[config.mk]
export PLATFORM = ihp-sg13g2
export DESIGN_NAME = write_address_counter
export DESIGN_NICKNAME = d
export VERILOG_FILES = /design/src/rtl/write_address_counter.sv
export SDC_FILE = /design/constraint.sdc
export NUM_CORES = 1
export LEC_CHECK = 0
export BUFFER_PORTS_ARGS = -buffer_cell sg13g2_buf_4
export CORE_UTILIZATION = 25
export DETAILED_ROUTE_END_ITERATION = 7
export SYNTH_ARGS = -nofsm -noshare
export SYNTH_HDL_FRONTEND = slang
export SYNTH_SLANG_ARGS = --single-unit
[constraint.sdc]
create_clock -name clk -period 1.7 [get_ports clk]
set_clock_uncertainty 0.1 [all_clocks]
set_input_delay 0.34 -clock clk [delete_from_list [all_inputs] [get_ports clk]]
set_output_delay 0.34 -clock clk [all_outputs]
set_load 0.01 [all_outputs]
[src/rtl/write_address_counter.sv]
// Write-side address counter: 15-entry one-hot ring pointer with occupancy tracking.
// Define WRITE_OVERFLOW_FLAG_EN to build the sticky write-while-full Overflow flag.
module write_address_counter #(
  parameter int Init = 0
) (
  input  logic       clk,
  input  logic       rst_n,
  input  logic       WriteEn,
  input  logic       ReadEn,
  output logic [3:0] WriteReg,
  output logic       WriteAccept,
  output logic [3:0] Count,
  output logic       Full,
  output logic       Empty,
  output logic       Overflow
);

  localparam logic [14:0] INIT_ONEHOT = 15'(1) << Init;

  logic [14:0] wr_ptr_reg, wr_ptr_next, wr_ptr_rot;
  logic [3:0]  count_reg, count_next;
  logic        read_accept;

  assign Full        = (count_reg == 4'd15);
  assign Empty       = (count_reg == 4'd0);
  assign Count       = count_reg;
  assign WriteAccept = WriteEn & ~Full;
  assign read_accept = ReadEn & ~Empty;

  genvar gi;
  generate
    for (gi = 0; gi < 15; gi++) begin : g_rot
      assign wr_ptr_rot[gi] = wr_ptr_reg[(gi + 14) % 15];
    end
  endgenerate

  // An all-zero pointer is a corrupted state; it recovers to Init on the next edge.
  always_comb begin
    wr_ptr_next = wr_ptr_reg;
    if (wr_ptr_reg == '0)
      wr_ptr_next = INIT_ONEHOT;
    else if (WriteAccept)
      wr_ptr_next = wr_ptr_rot;
  end

  always_comb begin
    count_next = count_reg;
    case ({WriteAccept, read_accept})
      2'b10:   count_next = count_reg + 4'd1;
      2'b01:   count_next = count_reg - 4'd1;
      default: count_next = count_reg;
    endcase
  end

  always_comb begin
    WriteReg = '0;
    for (int i = 0; i < 15; i++)
      if (wr_ptr_reg[i]) WriteReg = WriteReg | 4'(i);
  end

  always_ff @(posedge clk or negedge rst_n) begin
    if (!rst_n) begin
      wr_ptr_reg <= INIT_ONEHOT;
      count_reg  <= '0;
    end else begin
      wr_ptr_reg <= wr_ptr_next;
      count_reg  <= count_next;
    end
  end

`ifdef WRITE_OVERFLOW_FLAG_EN
  logic overflow_reg;

  always_ff @(posedge clk or negedge rst_n) begin
    if (!rst_n)
      overflow_reg <= 1'b0;
    else if (WriteEn && Full)
      overflow_reg <= 1'b1;
  end

  assign Overflow = overflow_reg;
`else
  assign Overflow = 1'b0;
`endif

endmodule

==> impl_metrics.py, run 1 <==
metrics = {
    "power": {
        "pwr-share-clk_pct": 12.1,
        "power_uw": 1675,
        "power.internal_uw": 1250,
        "swShare_pct": 25.37,
        "p_leak_uw": 0.2952,
        "netSwitchingPower_uw": 425.0,
        "pwr-share-comb_pct": 27.8,
        "seq_power_share_pct": 60.1,
        "power_density_nw_per_um2": 822.8,
        "max-vdd-ir-drop_uv": 6490,
    },
    "global_routing": {
        "grt_max_degree": 9,
        "track_usage_pct": 3.113,
        "grt_pass1_wl_microns": 4816,
        "antenna_found_initial": 0,
        "gr-total-overflow": 0,
        "grt_pass1_vias": 783,
    },
    "timing": {
        "worst_slew_margin_rel_pct": 90.71,
        "tightest_slew_ns": 0.2329,
        "fanout_violations": 0,
        "finalSetupViolations": 0,
        "period_needed_ns": 1.383,
        "finalSetupTns_ns": 0,
        "post-route-period-util_pct": 81.36,
        "fmaxAchievable_mhz": 723.0,
        "hold_viol_final": 0,
        "setup_ws_ns": 0.3168,
        "rsz0062_at_grt": "false",
        "slew_viol_final": 0,
    },
    "synthesis": {
        "yosysTopAreaCell": "dfrbpq_1",
        "synth.most_common_cell": "dfrbpq_1",
        "synth.top_cell.area_share_pct": 53.16,
        "synth_cell_type_count": 24,
        "synth_nets": 100,
        "ys_top_cells_by_area": "dfrbpq_1, mux2_1, nand2_1",
        "synth.top_cells.by_count": "dfrbpq_1, mux2_1, nand2_1",
        "synth_cells": 96,
        "ys_ff_latch": 19,
        "syn_area_per_cell_sq_um": 18.24,
        "synth_ff_type": "dfrbpq_1",
        "ys_warn_count": 1,
        "ys_seq_area_share_pct": 53.16,
        "syn-cell-area_sq_um": 1751,
    },
    "floorplan": {
        "rows": 21,
        "initial_core_util_pct": 26.56,
        "fp.coreArea_sq_um": 6592,
        "die_y_microns": 118.7,
        "taps": 0,
        "io_pins": 16,
        "die_area_sq_um": 14090,
        "die_w_microns": 118.7,
    },
    "min_path": {
        "hold_path_end": "wr_ptr_reg[1]",
        "min_path_type": "reg2reg",
        "hold_depth": 1,
        "hp-start": "wr_ptr_reg[0]",
    },
    "worst_setup_path": {
        "worstSetupPathType": "reg2out",
        "ff2ff_path_depth": 5,
        "path_cells": "nand4_1, nand2_1, inv_1, buf_4",
        "cp.required_ns": 1.26,
        "cp-start-kind": "flop",
        "r2r_slack_ns": 0.37,
        "cpMaxStageDelayCell": "dfrbpq_1",
        "timing.rr.start": "wr_ptr_reg[11]",
        "rr_endpoint": "wr_ptr_reg[12]",
        "path_max_fanout": 7,
        "cpPeakStageDelay_ns": 0.24,
        "cp.arrival_ns": 0.94,
        "endpoint_kind": "output port",
    },
    "placement": {
        "gp_congestion": 0.4718,
        "hpwl_microns": 2241,
        "dp_slack_ns": 0.3843,
        "dp_cells": 112,
        "io_buffer_count": 14,
    },
    "cts": {
        "clk_latency_ns": 0.18,
        "clkSinkCount": 19,
        "cts_setup_buffers": 0,
        "cts_max_level": 2,
        "clkSlewWorstSetupHoldPaths_ns": 0.04,
        "cts_resized": 0,
        "cts-root-buf": "buf_4",
        "cts_hold_buffers": 0,
        "numCtsBuffers": 5,
        "cts_tree": "built",
        "clock_path_buffers": 2,
    },
    "finish": {
        "layout.cells.non_filler": 118,
        "antennaDiodeCount": 0,
        "final_layout_size_suffix_gt1_share_pct": 17.80,
        "syn2layout_area_growth_pct": 16.27,
        "largest_register_ffs": 15,
        "final_nets": 123,
    },
    "routing": {
        "ant_nets": 0,
        "wl_per_cell_microns": 23.68,
        "drc_errors": 0,
        "wl_microns": 2794,
        "drt-pass1-iter-count": 4,
        "via_count": 774,
        "routed_via_density": 6.559,
        "drt_iter0_drc": 130,
    },
    "status": {
        "status": "finished clean",
    },
    "job": {
        "maxCapViolCount": 0,
    },
}
## how the worst max path moves through the flow
stage,from,endpoint,slack (ns),cells after the start
finish,Count[3],WriteAccept,0.32,4
floorplan,Count[2],WriteAccept,0.51,5
CTS,Count[3],WriteAccept,0.31,4
detailed placement,WriteEn,wr_ptr_reg[11],0.38,5
global route,Count[3],WriteAccept,0.22,4
global placement,WriteEn,wr_ptr_reg[6],0.39,5
## cell usage in the layout (no fill, tap or decap), types with 3 or more instances in the layout
cell type / n
buf_1: 7
mux2_1: 12
nand2_1: 10
nor4_1: 5
buf_4: 19
dfrbpq_1: 19
nand2b_1: 6
inv_1: 6
nor3_1: 3
o21ai_1: 6
nand3_1: 4
a21oi_1: 5
## cells by family (layout without fill, tap and decap cells)
| group | Yosys count | in the layout | share of synthesized area, % |
|---|---|---|---|
| other | 1 | 1 | 0.4145 |
| xor gates and xnor gates | 1 | 1 | 0.8290 |
| and+or+nand+nor | 41 | 41 | 22.07 |
| buffers and inverters | 10 | 32 | 4.249 |
| DFF | 19 | 19 | 53.16 |
| muxes | 13 | 13 | 13.58 |
| AOI/OAI and AO/OA | 11 | 11 | 5.699 |
## per-layer routing
layer / GRT usage [%] / routed length [microns] / vias up
Metal2: 7.314 / 1317 / 352
Metal1: - / - / 396
Metal3: 5.357 / 1382 / 24
Metal4: 0 / 87 / 2
Metal5: 0 / 7 / -
## power groups by stage
stage	clock, uW	sequential, uW	combinational [uW]
2_1_floorplan	0	980	297
3_3_place_gp	0	1010	464
3_5_place_dp	0	1010	470
4_1_cts	209	1010	472
5_1_grt	228	1030	521
6_report	203	1010	465
## critical path, delay by kind of cell, from the launching register on
family        cells  cell delay, ns
buf+inv           2            0.14
simple gates      2            0.38
flops             1            0.24
## stage by stage
stage	cell area, sq um	hold WS (ns)	util (%)
4_1_cts	2036	0.2037	30.88
5_1_grt	2036	0.2302	30.88
3_5_place_dp	1958	0.1906	29.70
3_3_place_gp	1958	0.1878	29.70
6_report	2036	0.1988	30.88
2_1_floorplan	1751	0.1698	-
## layout make-up
type	instances	area, sq um
clock inverters	1	5.443
repair buffers	21	254.0
fillers	442	4556
inverters	5	27.22
multi-input cells	66	738.5
flip-flops and latches	19	930.8
clock buffers	5	72.58
tie cells	1	7.258
No activity file was read; power rests on OpenSTA's default activity.
==> run 2: changes to the inputs <==
--- a/config.mk
+++ b/config.mk
@@ -5,6 +5,7 @@
 export SDC_FILE = /design/constraint.sdc
 export NUM_CORES = 1
 export LEC_CHECK = 0
+export ABC_AREA = 1
 export BUFFER_PORTS_ARGS = -buffer_cell sg13g2_buf_4
 export CORE_UTILIZATION = 25
 export DETAILED_ROUTE_END_ITERATION = 7
==> constraint.sdc (replaced) <==
create_clock -name clk -period 1.29 [get_ports clk]
set_clock_uncertainty 0.1 [all_clocks]
set_input_delay 0.258 -clock clk [delete_from_list [all_inputs] [get_ports clk]]
set_output_delay 0.258 -clock clk [all_outputs]
set_load 0.01 [all_outputs]
==> run 2 against run 1 <==
Net effect:
- via count is 2.5% lower
- sequential power is 33% higher
- non-clock buffer count stayed put
- critical endpoint is now WriteReg[0]
- die area is 2.6% higher
==> impl_metrics.py, run 2 <==
metrics = {
    "global_routing": {
        "grt_pass1_wl_microns": 4449,
        "gr-total-overflow": 0,
        "grt_use_metal4_pct": 0,
        "grt_max_degree": 9,
        "grt_pass1_vias": 808,
        "antenna_found_initial": 0,
        "metal2_usage_pct": 5.960,
        "track_usage_pct": 2.855,
        "globalRoutemetal3Util_pct": 5.477,
        "grt.busiest_layer": "Metal2",
    },
    "timing": {
        "finalSetupViolations": 0,
        "hold_viol_final": 0,
        "tightest_slew_ns": 0.2143,
        "finalSetupTns_ns": 0,
        "worst_slew_margin_rel_pct": 91.45,
        "post-route-period-util_pct": 93.39,
        "period_needed_ns": 1.205,
        "finalHoldWorstSlack_ns": 0.1758,
        "rsz0062_at_grt": "false",
        "slew_viol_final": 0,
        "fanout_violations": 0,
        "fmaxAchievable_mhz": 830.1,
    },
    "power": {
        "power.internal_uw": 1778,
        "power_uw": 2531,
        "netSwitchingPower_uw": 752.1,
        "max-vdd-ir-drop_uv": 9009,
        "seq_power_share_pct": 52.8,
        "pwr-share-clk_pct": 10.7,
        "power_density_nw_per_um2": 1231,
        "pwr-share-comb_pct": 36.4,
        "p_leak_uw": 0.3196,
        "swShare_pct": 29.72,
    },
    "finish": {
        "layout.core_utilization_pct": 29.26,
        "antennaDiodeCount": 0,
        "multi_input_area_sq_um": 635.0,
        "layout_common_cells": "nand2_1, dfrbpq_1, buf_4, o21ai_1, inv_1",
        "final_layout_size_suffix_gt1_share_pct": 26.43,
        "final_nets": 145,
        "regArea_sq_um": 930.8,
        "n_fill_cell": 480,
        "final_common_cell": "nand2_1",
        "largest_register_ffs": 15,
        "syn2layout_area_growth_pct": 13.30,
    },
    "cts": {
        "clk_latency_ns": 0.19,
        "cts_resized": 0,
        "cts_hold_buffers": 0,
        "clock_path_buffers": 2,
        "clkSlewWorstSetupHoldPaths_ns": 0.04,
        "cts_tree": "built",
        "cts_max_level": 2,
        "clkSinkCount": 19,
        "cts-root-buf": "buf_4",
        "cts_setup_buffers": 0,
        "numCtsBuffers": 5,
    },
    "worst_setup_path": {
        "path_cells": "nor4_1, nand4_1, buf_4",
        "cp.arrival_ns": 0.85,
        "path_max_fanout": 4,
        "cp.required_ns": 0.93,
        "cpPeakStageDelay_ns": 0.21,
        "endpoint_kind": "output port",
        "cp_num_buf_inv": 1,
        "rr_endpoint": "wr_ptr_reg[3]",
        "timing.rr.start": "wr_ptr_reg[7]",
        "cp_top_family": "simple AND/OR/NAND/NOR gates",
        "ff2ff_path_depth": 8,
        "cp-start-kind": "flop",
        "r2r_slack_ns": 0.15,
        "worstSetupPathType": "reg2out",
        "cpMaxStageDelayCell": "dfrbpq_1",
    },
    "synthesis": {
        "ys_top_cells_by_area": "dfrbpq_1, nand2_1, o21ai_1",
        "synthMuxAreaShare_pct": 0,
        "ys_seq_area_share_pct": 51.30,
        "yosysTopAreaCell": "dfrbpq_1",
        "synth.top_cells.by_count": "nand2_1, dfrbpq_1, o21ai_1",
        "syn_area_per_cell_sq_um": 15.51,
        "synth.most_common_cell": "nand2_1",
        "syn-cell-area_sq_um": 1814,
        "synth_cell_type_count": 22,
        "synth_compound_area_share_pct": 8.500,
        "synth_cells": 117,
        "ys_warn_count": 1,
        "synth_comb_area_leader": "simple AND/OR/NAND/NOR gates",
        "yosys.area_share.simple_pct": 23.30,
        "synth_nets": 121,
        "synth_xor_area_share_pct": 3.200,
        "synth.top_cell.area_share_pct": 51.30,
        "ys_ff_latch": 19,
        "synth_ff_type": "dfrbpq_1",
    },
    "routing": {
        "drt_iter0_drc": 67,
        "ant_nets": 0,
        "drc_errors": 0,
        "wl_per_cell_microns": 19.17,
        "routed_via_density": 5.393,
        "drt-pass1-iter-count": 4,
        "via_count": 755,
        "wl_microns": 2684,
    },
    "floorplan": {
        "rows": 22,
        "die_area_sq_um": 14450,
        "taps": 0,
        "io_pins": 16,
        "die_y_microns": 120.2,
        "fp.coreArea_sq_um": 7025,
        "initial_core_util_pct": 25.83,
        "die_w_microns": 120.2,
    },
    "placement": {
        "hpwl_microns": 2125,
        "gp_congestion": 0.4982,
        "io_buffer_count": 14,
    },
    "status": {
        "status": "finished clean",
    },
    "job": {
        "maxCapViolCount": 0,
    },
    "min_path": {
        "min_path_type": "in2async",
    },
}
[run 2: cell types whose count changed in the layout (fill, tap and decap cells not counted), moves of 4 or more]
cell      previous run  this run
nand2_1             10        29
mux2_1              12         0
o21ai_1              6        16
inv_2                0         8
inv_1                6        12
nand2b_1             6         0
a21oi_1              5         1
nand2_2              0         4
[run 2: per-stage QoR]
step                      cell area [sq um]  setup WS, ns  cells
final                                  2056       0.08526    140
after global routing                   2056       0.01222    140
after CTS                              2056       0.07750    140
after detailed placement               1978        0.1755    134
after global placement                 1978        0.1777    134
after floorplan                        1814        0.2780    117
[run 2: layout make-up]
cell class / instances / share of cell area (%)
Timing Repair Buffer: 21 / 12.36
Clock inverter: 1 / 0.2648
Tie cell: 1 / 0.3530
Clock buffer: 5 / 3.530
Multi-Input combinational cell: 71 / 30.89
Sequential cell: 19 / 45.28
Inverter: 22 / 7.326
[run 2: logic make-up (layout without fill, tap and decap cells)]
| logic type | count (synthesis) | count (layout) |
|---|---|---|
| AND/OR/NAND/NOR | 50 | 50 |
| buffers and inverters | 26 | 49 |
| flip-flops | 19 | 19 |
| AO/OA/AOI/OAI | 17 | 17 |
| XOR/XNOR | 4 | 4 |
| other | 1 | 1 |
[run 2: power by group through the flow]
stage / Sequential (uW) / Clock (uW) / Combinational [uW]
floorplan: 1330 / 0 / 598
global placement: 1350 / 0 / 927
detailed placement: 1350 / 0 / 932
CTS: 1340 / 279 / 933
global route: 1370 / 305 / 1040
finish: 1340 / 272 / 922
[run 2: routing by layer]
layer   part of all wire (%)  routed length (microns)
Metal5                     0                        0
Metal4                   1.8                       49
Metal3                    55                     1487
Metal2                    43                     1148
[run 2: worst max path at each step]
| stage | startpoint | to | slack [ns] | depth (start not counted) |
|---|---|---|---|---|
| 6_report | wr_ptr_reg[7] | WriteReg[0] | 0.09 | 3 |
| 5_1_grt | wr_ptr_reg[7] | WriteReg[1] | 0.01 | 3 |
| 4_1_cts | wr_ptr_reg[7] | WriteReg[1] | 0.08 | 3 |
| 3_5_place_dp | wr_ptr_reg[10] | wr_ptr_reg[3] | 0.18 | 8 |
| 3_3_place_gp | wr_ptr_reg[10] | wr_ptr_reg[2] | 0.18 | 8 |
| 2_1_floorplan | Count[0] | Count[1] | 0.28 | 7 |
==> run 3: changes to the inputs <==
--- a/config.mk
+++ b/config.mk
@@ -5,10 +5,10 @@
 export SDC_FILE = /design/constraint.sdc
 export NUM_CORES = 1
 export LEC_CHECK = 0
-export ABC_AREA = 1
 export BUFFER_PORTS_ARGS = -buffer_cell sg13g2_buf_4
 export CORE_UTILIZATION = 25
 export DETAILED_ROUTE_END_ITERATION = 7
+export GPL_TIMING_DRIVEN = 0
 export SYNTH_ARGS = -nofsm -noshare
 export SYNTH_HDL_FRONTEND = slang
 export SYNTH_SLANG_ARGS = --single-unit
==> constraint.sdc (replaced) <==
create_clock -name clk -period 1.29 [get_ports clk]
set_clock_uncertainty 0.1 [all_clocks]
set_input_delay 0.129 -clock clk [delete_from_list [all_inputs] [get_ports clk]]
set_output_delay 0.129 -clock clk [all_outputs]
set_load 0.01 [all_outputs]
==> run 3 against run 2 <==
Net effect:
- register-to-register slack lost 0.07 ns
- highest routed layer unchanged
- utilization grew 5.3 points
- count of clock-buffer cells in the layout is the same
- design area grew 11%
- worst hold slack got worse by 0.070 ns
- sequential power barely moved
==> impl_metrics.py, run 3 (same netlist as run 1, synthesis figures left out) <==
metrics = {
    "timing": {
        "finalSetupViolations": 0,
        "post-route-period-util_pct": 94.03,
        "fanout_violations": 0,
        "worst_slew_margin_rel_pct": 90.66,
        "slew_viol_final": 0,
        "fmaxAchievable_mhz": 824.4,
        "period_needed_ns": 1.213,
        "hold_viol_final": 0,
        "tightest_slew_ns": 0.2341,
    },
    "routing": {
        "routed_via_density": 6.007,
        "via_count": 817,
        "wl_per_cell_microns": 23.49,
        "ant_nets": 0,
        "drt_iter0_drc": 55,
        "drc_errors": 0,
        "wl_microns": 3195,
        "drt-pass1-iter-count": 4,
    },
    "floorplan": {
        "fp.coreArea_sq_um": 6592,
        "die_area_sq_um": 14090,
        "die_w_microns": 118.7,
        "die_y_microns": 118.7,
        "initial_core_util_pct": 26.56,
        "rows": 21,
        "taps": 0,
        "io_pins": 16,
    },
    "finish": {
        "final_layout_size_suffix_gt1_share_pct": 23.53,
        "n_fill_cell": 431,
        "final_nets": 141,
        "layout.core_utilization_pct": 34.57,
        "largest_register_ffs": 15,
        "final_common_cell": "buf_1",
        "syn2layout_area_growth_pct": 30.16,
        "layout_common_cells": "buf_1, buf_4, dfrbpq_1, mux2_1, nand2_1",
        "layout.cells.non_filler": 136,
        "antennaDiodeCount": 0,
    },
    "status": {
        "status": "finished clean",
    },
    "global_routing": {
        "grt_pass1_vias": 834,
        "gr-total-overflow": 0,
        "antenna_found_initial": 0,
        "grt_max_degree": 9,
        "grt_pass1_wl_microns": 5328,
        "track_usage_pct": 3.441,
    },
    "min_path": {
        "min_path_type": "in2reg",
        "hp-start": "ReadEn",
        "hold_path_end": "Count[0]",
        "hold_depth": 4,
    },
    "job": {
        "maxCapViolCount": 0,
    },
    "worst_setup_path": {
        "ff2ff_path_depth": 5,
        "r2r_slack_ns": 0.08,
        "cp.required_ns": 1.26,
        "timing.rr.start": "wr_ptr_reg[7]",
        "endpoint_kind": "flop",
        "rr_endpoint": "wr_ptr_reg[12]",
        "path_max_fanout": 8,
        "cp-start-kind": "flop",
        "cp.arrival_ns": 1.18,
        "worstSetupPathType": "reg2reg",
    },
    "placement": {
        "io_buffer_count": 14,
        "hpwl_microns": 2349,
        "dp_cells": 117,
        "gp_congestion": 0.4679,
    },
    "cts": {
        "cts_tree": "built",
        "clk_latency_ns": 0.19,
        "clkSinkCount": 19,
        "cts_hold_buffers": 0,
        "cts_max_level": 2,
        "clkSlewWorstSetupHoldPaths_ns": 0.04,
        "clock_path_buffers": 2,
        "numCtsBuffers": 5,
        "cts-root-buf": "buf_4",
    },
    "power": {
        "max-vdd-ir-drop_uv": 3527,
        "p_leak_uw": 0.2822,
        "power_density_nw_per_um2": 1022,
    },
}
run 3: layout make-up:
| class | count | area [sq um] | share of cell area [%] |
|---|---|---|---|
| Tie cell | 1 | 7.258 | 0.3185 |
| Timing Repair Buffer | 35 | 420.9 | 18.47 |
| Inverter | 5 | 29.03 | 1.274 |
| Sequential cell | 19 | 934.4 | 41.00 |
| Buffer | 4 | 52.62 | 2.309 |
| Clock inverter | 1 | 5.443 | 0.2389 |
| Clock buffer | 5 | 72.58 | 3.185 |
| Multi-Input combinational cell | 66 | 756.6 | 33.20 |
run 3: worst max path at each step:
stage / depth (start not counted) / slack, ns / startpoint / to
after floorplan: 5 / 0.17 / wr_ptr_reg[11] / wr_ptr_reg[12]
after global placement: 5 / 0.05 / wr_ptr_reg[11] / wr_ptr_reg[8]
after detailed placement: 6 / -0.09 / Count[1] / wr_ptr_reg[9]
after CTS: 8 / 0.01 / Count[1] / Full
after global routing: 5 / -0.03 / wr_ptr_reg[7] / wr_ptr_reg[12]
final: 5 / 0.08 / wr_ptr_reg[7] / wr_ptr_reg[12]
run 3: metrics by stage:
| stage | total power, uW | setup slack [ns] | hold WS, ns | TNS, ns | instance area, sq um |
|---|---|---|---|---|---|
| CTS | 2274 | 0.01129 | 0.1016 | 0 | 2139 |
| global placement | 1935 | 0.05297 | 0.1800 | 0 | 1954 |
| finish | 2330 | 0.07703 | 0.1054 | 0 | 2279 |
| floorplan | 1684 | 0.1711 | 0.1260 | 0 | 1751 |
| global route | 2482 | -0.02694 | 0.1166 | -0.1736 | 2279 |
| detailed placement | 1979 | -0.08996 | 0.1863 | -0.2312 | 2005 |
run 3: repair_timing:
item | in CTS | in global routing
setup buffers | 4 | 11
resized for setup | 6 | 10
pin swaps | 2 | 4
endpoints found under the setup margin | 6 | 11
run 3: where the power goes:
group / internal, uW / total (uW) / switching [uW]
sequential: 1160 / 1330 / 170
clock: 144 / 271 / 127
combinational: 427 / 730 / 303
total: 1730 / 2330 / 600
run 3: critical path, cell delays in order, from the launching register on:
cell and delay, ns:
dfrbpq_1 0.22, nor4_1 0.21, nand2_2 0.13, o21ai_1 0.12
buf_4 0.15, mux2_1 0.17
run 3: metal layers:
layer / vias up / track usage [%] / wire, microns / part of all wire [%]
Metal1: 427 / - / - / -
Metal2: 374 / 8.561 / 1671 / 52
Metal3: 16 / 5.561 / 1482 / 46
Metal4: 0 / 0 / 41 / 1.3
Metal5: - / 0 / 0 / 0
